**config.mk**
```make
export PLATFORM = ihp-sg13g2
export DESIGN_NAME = tdm_demux2
export DESIGN_NICKNAME = d
export VERILOG_FILES = /design/src/rtl/tdm_pkg.sv /design/src/rtl/tdm_slot_timer.sv /design/src/rtl/tdm_demux2.sv
export SDC_FILE = /design/constraint.sdc
export NUM_CORES = 1
export LEC_CHECK = 0
export BUFFER_PORTS_ARGS = -buffer_cell sg13g2_buf_2
export CAP_MARGIN = 20
export CORE_AREA = 20 20 83 86
export DETAILED_ROUTE_END_ITERATION = 6
export DIE_AREA = 0 0 103 106
export PLACE_DENSITY = 0.76
export SYNTH_ARGS = -nofsm -noshare
export SYNTH_HDL_FRONTEND = slang
export SYNTH_SLANG_ARGS = --single-unit
```
**constraint.sdc**
```tcl
create_clock -name clk -period 1.88 [get_ports clk]
set_input_delay 0.188 -clock clk [delete_from_list [all_inputs] [get_ports clk]]
set_output_delay 0.188 -clock clk [all_outputs]
set_load 0.01 [all_outputs]
```
**src/rtl/tdm_pkg.sv**
```systemverilog
// Shared types and helpers for the two-channel TDM receiver.
// Holds the FSM state encoding and the counter-width helper.
package tdm_pkg;

    typedef enum logic {
        HUNT = 1'b0,
        RUN  = 1'b1
    } state_t;

    function automatic int clog2w(input int n);
        return (n <= 1) ? 1 : $clog2(n);
    endfunction

endpackage

```
**src/rtl/tdm_slot_timer.sv**
```systemverilog
// Cycle-within-slot and slot-within-frame counters for the TDM receiver.
// The start cycle is treated as cycle 0 of slot 0 combinationally.
module tdm_slot_timer
    import tdm_pkg::*;
#(
    parameter int WORD_W      = 4,
    parameter int SLOT_CYCLES = 4,
    parameter int SAMPLE_AT   = 2,
    localparam int SW = clog2w(2 * WORD_W)
) (
    input  logic          clk,
    input  logic          rst_n,
    input  logic          start,
    input  logic          run,
    output logic          sample,
    output logic [SW-1:0] slot,
    output logic          frame_end
);

    localparam int CW = clog2w(SLOT_CYCLES);
    localparam logic [CW-1:0] CLAST = CW'(SLOT_CYCLES - 1);
    localparam logic [CW-1:0] CSAMP = CW'(SAMPLE_AT);
    localparam logic [SW-1:0] SLAST = SW'(2 * WORD_W - 1);

    logic [CW-1:0] cyc_q;
    logic [CW-1:0] cyc;
    logic [SW-1:0] slot_q;
    logic          active;

    assign active    = start | run;
    assign cyc       = start ? '0 : cyc_q;
    assign slot      = start ? '0 : slot_q;
    assign sample    = active && (cyc == CSAMP);
    assign frame_end = active && (cyc == CLAST) && (slot == SLAST);

    always_ff @(posedge clk) begin
        if (!rst_n || !active) begin
            cyc_q  <= '0;
            slot_q <= '0;
        end else if (cyc == CLAST) begin
            cyc_q  <= '0;
            slot_q <= (slot == SLAST) ? '0 : slot + 1'b1;
        end else begin
            cyc_q  <= cyc + 1'b1;
            slot_q <= slot;
        end
    end

endmodule

```
**src/rtl/tdm_demux2.sv**
```systemverilog
// Two-channel TDM receiver: hunts for frame sync, samples each slot once,
// and delivers both channel words with a one-cycle strobe per frame.
module tdm_demux2
    import tdm_pkg::*;
#(
    parameter int WORD_W      = 4,
    parameter int SLOT_CYCLES = 4,
    parameter int SAMPLE_AT   = 2
) (
    input  logic              clk,
    input  logic              rst_n,
    input  logic              z,
    input  logic              sync,
    output logic [WORD_W-1:0] d0_word,
    output logic [WORD_W-1:0] d1_word,
    output logic              word_valid,
    output logic              locked,
    output logic              sync_err
);

    localparam int SW = clog2w(2 * WORD_W);

    if (SAMPLE_AT < 0 || SAMPLE_AT >= SLOT_CYCLES) begin : g_bad_sample
        $error("tdm_demux2: SAMPLE_AT must lie in 0..SLOT_CYCLES-1");
    end

    state_t            state_q, state_d;
    logic              start, run, resync;
    logic              sample, frame_end;
    logic [SW-1:0]     slot;
    logic [WORD_W-1:0] sh0_q, sh1_q, sh0_d, sh1_d;

    tdm_slot_timer #(
        .WORD_W      (WORD_W),
        .SLOT_CYCLES (SLOT_CYCLES),
        .SAMPLE_AT   (SAMPLE_AT)
    ) u_timer (
        .clk       (clk),
        .rst_n     (rst_n),
        .start     (start),
        .run       (run),
        .sample    (sample),
        .slot      (slot),
        .frame_end (frame_end)
    );

    // word_valid high in RUN marks the frame-boundary cycle
    always_comb begin
        state_d = state_q;
        start   = 1'b0;
        run     = 1'b0;
        resync  = 1'b0;
        unique case (state_q)
            HUNT: begin
                if (sync) begin
                    start   = 1'b1;
                    state_d = RUN;
                end
            end
            RUN: begin
                if (sync) begin
                    start  = 1'b1;
                    resync = !word_valid;
                end else if (word_valid) begin
                    state_d = HUNT;
                end else begin
                    run = 1'b1;
                end
            end
            default: state_d = HUNT;
        endcase
    end

    always_comb begin
        sh0_d = start ? '0 : sh0_q;
        sh1_d = start ? '0 : sh1_q;
        for (int k = 0; k < WORD_W; k++) begin
            if (sample && slot == SW'(2 * k))
                sh0_d[k] = z;
            if (sample && slot == SW'(2 * k + 1))
                sh1_d[k] = z;
        end
    end

    assign locked = (state_q == RUN);

    always_ff @(posedge clk) begin
        if (!rst_n) begin
            state_q    <= HUNT;
            sh0_q      <= '0;
            sh1_q      <= '0;
            d0_word    <= '0;
            d1_word    <= '0;
            word_valid <= 1'b0;
            sync_err   <= 1'b0;
        end else begin
            state_q    <= state_d;
            sh0_q      <= sh0_d;
            sh1_q      <= sh1_d;
            word_valid <= frame_end;
            sync_err   <= resync;
            if (frame_end) begin
                d0_word <= sh0_d;
                d1_word <= sh1_d;
            end
        end
    end

endmodule

```
# Word-level counts from Yosys, hierarchy flattened
# Cells that the tools add are included.
dict set report op_classes {
  n_addsub 2
  mul 0
  div_mod_pow 0
  order_cmp 0
  eq_ne 9
  shifts 0
  n_mux 20
  bitwise 2
  n_reduce_logical 18
}
# operator n
set ops {}
lappend ops {{$mux 1} 13}
lappend ops {{$eq 3x3->1 const B} 4}
lappend ops {{$logic_and 1x1->1} 11}
lappend ops {{$mux 3} 3}
lappend ops {{$mux 4} 2}
lappend ops {{$eq 3x2->1 const B} 2}
lappend ops {{$eq 2x2->1 const B} 2}
lappend ops {{$add 3x1->3 const B} 1}
lappend ops {{$eq 3x1->1 const B} 1}
lappend ops {{$logic_not 1->1} 3}
lappend ops {{$logic_not 3->1} 1}
lappend ops {{$reduce_and 3->1} 1}
lappend ops {{$add 2x1->2 const B} 1}
lappend ops {{$mux 2} 1}
lappend ops {{$pmux 1 s2} 1}
lappend ops {{$reduce_or 2->1} 1}
lappend ops {{$logic_or 1x1->1} 1}
lappend ops {{$not 1->1} 1}
lappend ops {{$or 1x1->1} 1}
dict set report word_totals {
  register_bits 24
  latch_bits 0
  mem_bits_rw 0
  mem_bits_ro 0
  input_bits 4
  output_inout_bits 11
  wordCells 60
  n_memories 0
}

# Logic depth before layout (Yosys ltp)
# Gate-level depths: netlist of run 1.
dict set report logic_depth {
  word_depth 7
  ltp_mapped 7
  ltp_nobuf 5
}

# Modules after synthesis
# Synthesis of run 1 repeated with hierarchy kept, for this count alone.
dict set report hier_totals {
  hier_cells 140
  area_unflattened_um2 2304.3
}
# mod n_inst cells_each area_per_inst_um2 seq_area_each_um2
set modules_own_cells {}
lappend modules_own_cells {tdm_demux2 1 110 1834.4 930.8}
lappend modules_own_cells {tdm_slot_timer 1 30 469.9 244.9}

# Worst setup path before layout of run 1
# OpenSTA, ideal clock, no wires.
dict set report synth_path {
  path_type {register -> register}
  startpoint {register state_q (netlist: locked)}
  endpoint {register d0_word[0]}
  t_arrival_ns 0.932
  t_required_ns 1.763
  slack_ns 0.831
  stages_incl_launch_ff 6
  path_buffers 0
  cell_sequence {dfrbpq_1 > nor2b_2 > nand3_1 > nor2_2 > mux2_1 > and2_1}
}
dict set report synth_via {
  elab_chain_len 5
  word_cells_on_any_way 7
  classes_between {2 x mux; 1 x bitwise; 4 x reduce/logical}
}
# element line_no
set synth_rtl {}
lappend synth_rtl {{start: declaration} tdm_demux2.sv:27} ;# state_t state_q, state_d;
lappend synth_rtl {{start signal: assignment} tdm_demux2.sv:97} ;# state_q <= state_d;
lappend synth_rtl {{$mux 1 *} tdm_demux2.sv:53} ;# unique case (state_q)
lappend synth_rtl {{$or 1x1->1 *} tdm_slot_timer.sv:30} ;# assign active = start | run;
lappend synth_rtl {{$logic_and 1x1->1} tdm_slot_timer.sv:33} ;# assign sample = active && (cyc == CSAMP);
lappend synth_rtl {{$logic_and 1x1->1} tdm_demux2.sv:78} ;# if (sample && slot == SW'(2 * k))
lappend synth_rtl {{$mux 1} tdm_demux2.sv:78}
lappend synth_rtl {{end signal: assignment} tdm_demux2.sv:92} ;# d0_word <= '0;
lappend synth_rtl {{end signal: assignment} tdm_demux2.sv:103} ;# d0_word <= sh0_d;
lappend synth_rtl {{end: declaration} tdm_demux2.sv:14} ;# output logic [WORD_W-1:0] d0_word,
# Every way passes the cells marked *; elsewhere a longest branch is shown, timed or not.
# A chain may end at the register's enable or synchronous reset.

# Worst setup path in the final report of run 1
# Same ends and word-level chain as after synthesis.

==> metrics.cfg, run 1 <==
[run_status]
status=complete, no violations

[routing]
vias=846
ant_nets=0
wl_per_cell_um=20.12
first_pass_iters=4
wl_um=3118
route.detailed.drc=0
via_per_inst=5.458
drt-initial-drc-count=88

[cts]
root_buffer=buf_2
cts.reportedPaths.clkPinSlew_ps=70
cts_made_buffers=5
clock-sinks=24
cts_setup_buffers=0
ctsLongestPathBuffers=2
cts_htree_levels=2
cts_tree=built
ctsResizeCount=0
cts_hold_buf=0
clk_latency_ps=200

[worst_hold_path]
hold_path_startpoint=sync
worstHoldPathType=in2reg

[timing]
worstMarginPinSlew_ps=228.0
grt_setup_unrepaired=false
drv_fanout=0
fin_crit_sh=0.7336
whs_ps=156.5
relSlewSlack=0.9091
finalClockSkew_ps=10.32
final-setup-viol-count=0
max_freq_mhz=725.1
maxSlewViolCount=0
fin_setup_tns_ps=0
finalHoldViolations=0
fin_crit_ps=1379

[logic_synthesis]
synth_top_flop_cell=dfrbpq_1
ys_seq_area_frac=0.5660
synth.lib_cells_used.distinct=28
synthCells=113
yosysWarnings=1
synth.cell_area_um2=2077
ys_seq_elements=24
synth.avg_cell_area_um2=18.38

[grt]
grt_remaining_overflow=0
use_metal3=0.06649
grt_pass1_wl_um=5256
antenna_found_initial=0
metal4_usage=0
grt.busiest_layer=Metal2
use_metal2=0.1200
grt_pass1_vias=862
track_usage=0.04460
grt_max_degree=9

[worst_setup_path]
rr_startpoint=locked
crit_slowest_cell=buf_1
crit_buf_inv=1
critPathLaunchType=flop
crit_chain=nor2b_2, nand3_1, nor2_2, buf_1, mux2_1, and2_1
cp_data_arrival_time_ps=1470
critical_path.top_delay_family=simple AND/OR/NAND/NOR gates
max_stage_delay_ps=220
crit_start=locked
cp.required_ps=1970
crit_fanout=8
path_class=reg2reg
cp-end-kind=flop

[place]
io_buffers=14
place.gp.congestion=0.4714
dp_hpwl_um=2492

[floorplanning]
die_y_um=106
dieArea_um2=10920
chipWidth_um=103
core_area_um2=3774
start_util=0.5505
taps=0
row_count=16
ios=15

[final_layout]
area_growth_pct=14.32
utilization=0.6293
final_nets=161
diodes=0
final_cell_mix=dfrbpq_1, tiehi, buf_2
drive_gt1_frac=0.1613

[pwr]
ir_worst_vdd_mv=1.760
cellPowerDensity_nw_per_um2=367.3
power.leakage_nw=96.25
power_mw=0.8723

[flow_run]
cap_viol_max_count=0

-- report_power, final --
part	internal, mW	switching, mW
logic	0.00815	0.0185
registers	0.688	0.00241
clock network	0.0533	0.102
total	0.750	0.123
-- final cells by class --
class / count / area [um2]
tie cells: 24 / 174.2
flip-flops and latches: 24 / 1176
repair buffers: 18 / 156.0
clock buffers: 5 / 45.36
inverters: 8 / 43.55
multi-input cells: 76 / 780.2
fillers: 193 / 1399
-- worst register-to-register path, stage delays in order (launching register included) --
cell      delay (ps)
dfrbpq_1         210
nor2b_2          160
nand3_1          200
nor2_2           190
buf_1            220
mux2_1           210
and2_1            80
-- cell usage after synthesis, types with 2 or more instances --
cell | number | area share
o21ai_1 | 10 | 0.044
a21oi_2 | 3 | 0.021
nor2_1 | 12 | 0.042
nor4_1 | 2 | 0.010
and3_1 | 2 | 0.012
inv_1 | 8 | 0.021
dfrbpq_1 | 24 | 0.57
a22oi_1 | 2 | 0.010
nand4_1 | 3 | 0.016
nor3_1 | 2 | 0.0087
and2_1 | 4 | 0.017
xor2_1 | 2 | 0.014
a21oi_1 | 6 | 0.026
nor2b_1 | 2 | 0.0087
nand2b_1 | 5 | 0.022
buf_8 | 2 | 0.023
nand3_1 | 3 | 0.013
nand2_1 | 5 | 0.017
mux2_1 | 6 | 0.052
or2_1 | 2 | 0.0087
-- flip-flops by register name, indices dropped and copies added (netlist names) --
register / count
u_timer.slot_q: 3
d1_word: 4
word_valid: 1
sh1_q: 4
d0_word: 4
sync_err: 1
sh0_q: 4
locked: 1
u_timer.cyc_q: 2
-- cell families (layout without fill, tap and decap cells) --
logic type / after synthesis / in the layout / synth area share
multiplexers: 6 / 6 / 0.05240
AO/OA/AOI/OAI: 21 / 21 / 0.1013
other: 1 / 24 / 0.003494
flip-flops: 24 / 24 / 0.5660
AND/OR/NAND/NOR: 46 / 46 / 0.2009
XOR/XNOR: 3 / 3 / 0.02096
buffers and inverters: 12 / 31 / 0.05502
-- routing by layer --
layer   share of wire  wire (um)
Metal5              0          0
Metal4          0.043        134
Metal3           0.41       1281
Metal2           0.55       1702
-- through the flow --
step	area, um2	setup WS [ps]	instances
2_1_floorplan	2244	831.4	136
3_3_place_gp	2330	625.2	150
3_5_place_dp	2330	543.1	150
4_1_cts	2375	509.8	155
5_1_grt	2375	373.3	155
6_report	2375	500.8	155
-- worst paths after layout --
| path | slack, ps | depth (start not counted) | endpoint |
|---|---|---|---|
| worst max-delay path | 500 | 6 | d0_word[0] |
| worst min-delay path | 160 | 2 | sync_err |
| worst max register to register | 500 | 6 | d0_word[0] |
| worst min register to register | 320 | 2 | sh0_q[2] |
Note: power is estimated with default switching activity, not from simulation.
==> run 2, diff against run 1 <==
Clock period 1.88 ns to 1.3 ns, I/O delays scaled along.
==> run 2 against run 1 <==
Compared with the run above:
- non-clock buffer count increased by 3
- core utilization grew 0.67 points
- sequential power rose by 45%
- wire length increased by 1.0%
- sequential share of layout area is 0.52 points lower
- register-to-register slack got worse by 330 ps
- power up 44%
- critical path type unchanged
==> metrics.cfg, run 2 (synthesis gave the netlist of run 1 again) <==
[final_layout]
final_nets=164  ; was 161
area_growth_pct=15.55  ; was 14.32%
final_cell_mix=dfrbpq_1, tiehi, buf_2  ; unchanged
final_area_um2=2400  ; was 2375 um2
layout.cells.non_filler=158  ; was 155
drive_gt1_frac=0.1709  ; was 0.1613
diodes=0  ; unchanged
nFillCells=211  ; was 193
utilization=0.6361  ; was 0.6293

[floorplanning]
chipWidth_um=103  ; unchanged
taps=0  ; unchanged
ios=15  ; unchanged
die_y_um=106  ; unchanged
row_count=16  ; unchanged
core_area_um2=3774  ; unchanged
dieArea_um2=10920  ; unchanged
start_util=0.5505  ; unchanged

[pwr]
ir_worst_vdd_mv=2.319  ; was 1.760 mV
intPower_mw=1.085  ; was 0.7497 mW
p_comb_frac=0.032  ; was 0.031
clockPowerShare=0.172  ; was 0.178
switchingPower_mw=0.1707  ; was 0.1225 mW
pwr-share-seq=0.796  ; was 0.792
power_mw=1.256  ; was 0.8723 mW
switching_share=0.1360  ; was 0.1404
power.leakage_nw=92.01  ; was 96.25 nW
cellPowerDensity_nw_per_um2=523.1  ; was 367.3 nW/um2

[worst_setup_path]
critical_path.top_delay_family=simple AND/OR/NAND/NOR gates  ; unchanged
cp.required_ps=1380  ; was 1970 ps
critPathLaunchType=flop  ; unchanged
crit_slowest_cell=dfrbpq_1  ; was buf_1
r2r_setup_slack_ps=170  ; was 500 ps
crit_fanout=7  ; was 8
r2r_end=d0_word[1]  ; was d0_word[0]
reg2reg_depth=6  ; unchanged
cp-end-kind=flop  ; unchanged
rr_startpoint=locked  ; unchanged
crit_buf_inv=1  ; unchanged
crit_chain=nor2b_2, nand3_1, nor2_2, buf_2, o21ai_1, a21oi_2  ; was nor2b_2, nand3_1, nor2_2, buf_1, mux2_1, and2_1
path_class=reg2reg  ; unchanged
cp_data_arrival_time_ps=1210  ; was 1470 ps
max_stage_delay_ps=210  ; was 220 ps

[place]
dp.cells=151  ; was 150
placed_area_um2=2339  ; was 2330 um2
io_buffers=14  ; unchanged
dp_hpwl_um=2501  ; was 2492 um
place.gp.congestion=0.4713  ; was 0.4714

[worst_hold_path]
worstHoldPathType=in2reg  ; unchanged
whs_path_depth=2  ; unchanged
hold_path_startpoint=rst_n  ; was sync
hold_end=word_valid  ; was sync_err

[grt]
grt_max_degree=9  ; unchanged
antenna_found_initial=0  ; unchanged
grt_pass1_wl_um=5320  ; was 5256 um
grt_pass1_vias=871  ; was 862
grt_remaining_overflow=0  ; unchanged
track_usage=0.04556  ; was 0.04460

[timing]
maxSlewViolCount=0  ; unchanged
finalHoldViolations=0  ; unchanged
fin_crit_sh=0.8696  ; was 0.7336
final-setup-viol-count=0  ; unchanged
finalClockSkew_ps=8.774  ; was 10.32 ps
drv_fanout=0  ; unchanged
worstMarginPinSlew_ps=209.5  ; was 228.0 ps
fin_setup_tns_ps=0  ; unchanged
grt_setup_unrepaired=false  ; unchanged
max_freq_mhz=884.6  ; was 725.1 MHz
fin_crit_ps=1130  ; was 1379 ps
relSlewSlack=0.9164  ; was 0.9091

[routing]
vias=845  ; was 846
ant_nets=0  ; unchanged
first_pass_iters=4  ; unchanged
wl_per_cell_um=19.94  ; was 20.12 um
route.detailed.drc=0  ; unchanged
wl_um=3150  ; was 3118 um
via_per_inst=5.348  ; was 5.458
drt-initial-drc-count=65  ; was 88

[cts]
ctsResizeCount=0  ; unchanged
cts_tree=built  ; unchanged
cts_hold_buf=0  ; unchanged
cts_made_buffers=5  ; unchanged
cts.reportedPaths.clkPinSlew_ps=70  ; about the same
clk_latency_ps=200  ; about the same
ctsLongestPathBuffers=2  ; unchanged
cts_htree_levels=2  ; unchanged
root_buffer=buf_2  ; unchanged
clock-sinks=24  ; unchanged

[run_status]
status=complete, no violations  ; unchanged

[flow_run]
cap_viol_max_count=0  ; unchanged

-- run 2: changes by cell type in the layout (fill, tap and decap cells not counted) --
cell   change
buf_2      +2
buf_1      +1
-- run 2: per-stage QoR --
step	hold WS, ps	worst slack, ps
5_1_grt	93.61	62.39
4_1_cts	103.3	95.65
3_5_place_dp	303.9	121.1
6_report	115.7	169.5
2_1_floorplan	220.5	251.4
3_3_place_gp	303.9	156.1
-- run 2: worst max path at each step --
stage	start	to	slack, ps	depth (start not counted)
6_report	locked	d0_word[1]	170	6
5_1_grt	locked	d0_word[3]	60	6
4_1_cts	locked	d0_word[1]	100	6
3_5_place_dp	locked	d0_word[1]	120	6
3_3_place_gp	locked	d1_word[0]	160	6
2_1_floorplan	locked	d0_word[0]	250	5
-- run 2: per-layer routing --
| metal | vias up | routed length [um] | track usage |
|---|---|---|---|
| Metal5 | - | 0 | 0 |
| Metal4 | 0 | 80 | 0 |
| Metal3 | 21 | 1296 | 0.06715 |
| Metal2 | 359 | 1773 | 0.1237 |
| Metal1 | 465 | - | - |
-- run 2: power groups by stage --
stage	registers (mW)	clock network, mW	logic [mW]
after CTS	0.998	0.228	0.0386
after detailed placement	1.02	0	0.0386
after floorplan	1.02	0	0.0255
final	0.999	0.217	0.0397
after global placement	1.02	0	0.0381
after global routing	0.997	0.249	0.0449
-- run 2: final cells by class --
type | count | area [um2] | area share
sequential | 24 | 1176 | 0.4898
multi-input combinational | 76 | 780.2 | 0.3250
timing repair buffer | 21 | 181.4 | 0.07559
tie | 24 | 174.2 | 0.07256
clock buffer | 5 | 45.36 | 0.01890
inverter | 8 | 43.55 | 0.01814
-- run 2: what timing repair did --
action	in CTS	in global routing
setup buffers	0	2
endpoints found under the setup margin	0	4
hold endpoints to repair	0	0
==> run 3, diff against run 2 <==
Settings changed: MAX_ROUTING_LAYER set to Metal4.
==> run 3 against run 2 <==
Compared with the run above:
- sequential cell count unchanged
- sequential power about the same
- cell count did not move
- critical path depth is the same
- core utilization is the same
- clock power about the same
- register-to-register slack barely moved
- critical endpoint unchanged
- largest power group unchanged
==> metrics.cfg, run 3 (synthesis gave the netlist of run 1 again) <==
[grt]
grt_pass1_vias=873  ; was 871
grt_pass1_wl_um=5320  ; unchanged
grt_remaining_overflow=0  ; unchanged
grt_max_degree=9  ; unchanged
track_usage=0.06402  ; was 0.04556
antenna_found_initial=0  ; unchanged

[timing]
finalHoldViolations=0  ; unchanged
finalClockSkew_ps=8.916  ; was 8.774 ps
fin_setup_tns_ps=0  ; unchanged
relSlewSlack=0.9187  ; was 0.9164
final.setup.worst_slack_ps=175.4  ; was 169.5 ps
max_freq_mhz=889.2  ; was 884.6 MHz
drv_fanout=0  ; unchanged
final-setup-viol-count=0  ; unchanged
whs_ps=113.1  ; was 115.7 ps
worstMarginPinSlew_ps=203.9  ; was 209.5 ps
fin_crit_ps=1125  ; was 1130 ps
fin_crit_sh=0.8651  ; was 0.8696
grt_setup_unrepaired=false  ; unchanged
maxSlewViolCount=0  ; unchanged

[floorplanning]
dieArea_um2=10920  ; unchanged
chipWidth_um=103  ; unchanged
core_area_um2=3774  ; unchanged
die_y_um=106  ; unchanged
taps=0  ; unchanged
ios=15  ; unchanged
start_util=0.5505  ; unchanged
row_count=16  ; unchanged

[run_status]
status=complete, no violations  ; unchanged

[routing]
ant_nets=0  ; unchanged
first_pass_iters=3  ; was 4
vias=848  ; was 845
drt-initial-drc-count=54  ; was 65
via_per_inst=5.367  ; was 5.348
route.detailed.drc=0  ; unchanged
wl_um=3188  ; was 3150 um
wl_per_cell_um=20.18  ; was 19.94 um

[final_layout]
regArea_um2=1176  ; unchanged
diodes=0  ; unchanged
layout.cells.non_filler=158  ; unchanged
final_cell_mix=dfrbpq_1, tiehi, buf_2  ; unchanged
utilization=0.6361  ; unchanged
final_nets=164  ; unchanged
multi_input_area_um2=780.2  ; unchanged
nFillCells=211  ; unchanged
drive_gt1_frac=0.1709  ; unchanged
final_area_um2=2400  ; unchanged
area_growth_pct=15.55  ; unchanged

[pwr]
power_mw=1.257  ; was 1.256 mW
ir_worst_vdd_mv=2.386  ; was 2.319 mV
switchingPower_mw=0.1724  ; was 0.1707 mW
cellPowerDensity_nw_per_um2=523.8  ; was 523.1 nW/um2
clockPowerShare=0.173  ; was 0.172
intPower_mw=1.085  ; about the same
power.leakage_nw=92.01  ; unchanged
pwr-share-seq=0.795  ; was 0.796
switching_share=0.1371  ; was 0.1360
p_comb_frac=0.032  ; about the same

[place]
pre_cts_ws_ps=121.1  ; unchanged
io_buffers=14  ; unchanged
dp.cells=151  ; unchanged
dp_hpwl_um=2501  ; unchanged
placed_area_um2=2339  ; unchanged
place.gp.congestion=0.5778  ; was 0.4713

[cts]
cts_htree_levels=2  ; unchanged
cts.reportedPaths.clkPinSlew_ps=70  ; about the same
clock-sinks=24  ; unchanged
clk_latency_ps=200  ; about the same
ctsLongestPathBuffers=2  ; unchanged
cts_tree=built  ; unchanged
cts_made_buffers=5  ; unchanged
ctsResizeCount=0  ; unchanged
root_buffer=buf_2  ; unchanged

[worst_setup_path]
crit_fanout=7  ; unchanged
cp.required_ps=1380  ; about the same
r2r_end=d0_word[1]  ; unchanged
rr_startpoint=locked  ; unchanged
r2r_setup_slack_ps=180  ; was 170 ps
crit_start=locked  ; unchanged
cp_data_arrival_time_ps=1210  ; about the same
path_class=reg2reg  ; unchanged
crit_end=d0_word[1]  ; unchanged
reg2reg_depth=6  ; unchanged
critPathLaunchType=flop  ; unchanged
cp-end-kind=flop  ; unchanged

[worst_hold_path]
whs_path_depth=2  ; unchanged
worstHoldPathType=in2reg  ; unchanged

[flow_run]
cap_viol_max_count=0  ; unchanged

run 3: cell counts in the layout (fill, tap and decap cells not counted):
No cell type changed its count.
run 3: critical path: stages, from the launching register on:
cell and delay (ps):
dfrbpq_1 210, nor2b_2 180, nand3_1 150, nor2_2 160, buf_2 160, o21ai_1 90
a21oi_2 70
run 3: what timing repair did:
item,4_1_cts,5_1_grt
hold buffers,0,0
endpoints found under the setup margin,0,4
setup buffers,0,2
run 3: worst min path at each step:
| stage | slack [ps] | from | to |
|---|---|---|---|
| 2_1_floorplan | 220 | sync | sync_err |
| 3_3_place_gp | 300 | sh0_q[2] | sh0_q[2] |
| 3_5_place_dp | 300 | sh0_q[2] | sh0_q[2] |
| 4_1_cts | 100 | rst_n | word_valid |
| 5_1_grt | 90 | rst_n | word_valid |
| 6_report | 110 | rst_n | word_valid |
run 3: area by class of cell:
cell class	count	area share
sequential	24	0.4898
multi-input combinational	76	0.3250
timing repair buffer	21	0.07559
tie	24	0.07256
clock buffer	5	0.01890
inverter	8	0.01814
run 3: power groups by stage:
| stage | clock network [mW] | logic, mW | registers, mW |
|---|---|---|---|
| 4_1_cts | 0.228 | 0.0386 | 0.998 |
| 3_3_place_gp | 0 | 0.0381 | 1.02 |
| 6_report | 0.218 | 0.0398 | 0.999 |
| 3_5_place_dp | 0 | 0.0386 | 1.02 |
| 5_1_grt | 0.249 | 0.0449 | 0.997 |
| 2_1_floorplan | 0 | 0.0255 | 1.02 |
run 3: per-layer routing:
metal	track usage	vias up	routed length (um)
Metal4	0	0	59
Metal5	-	-	0
Metal2	0.1237	365	1811
Metal1	-	465	-
Metal3	0.06715	18	1317
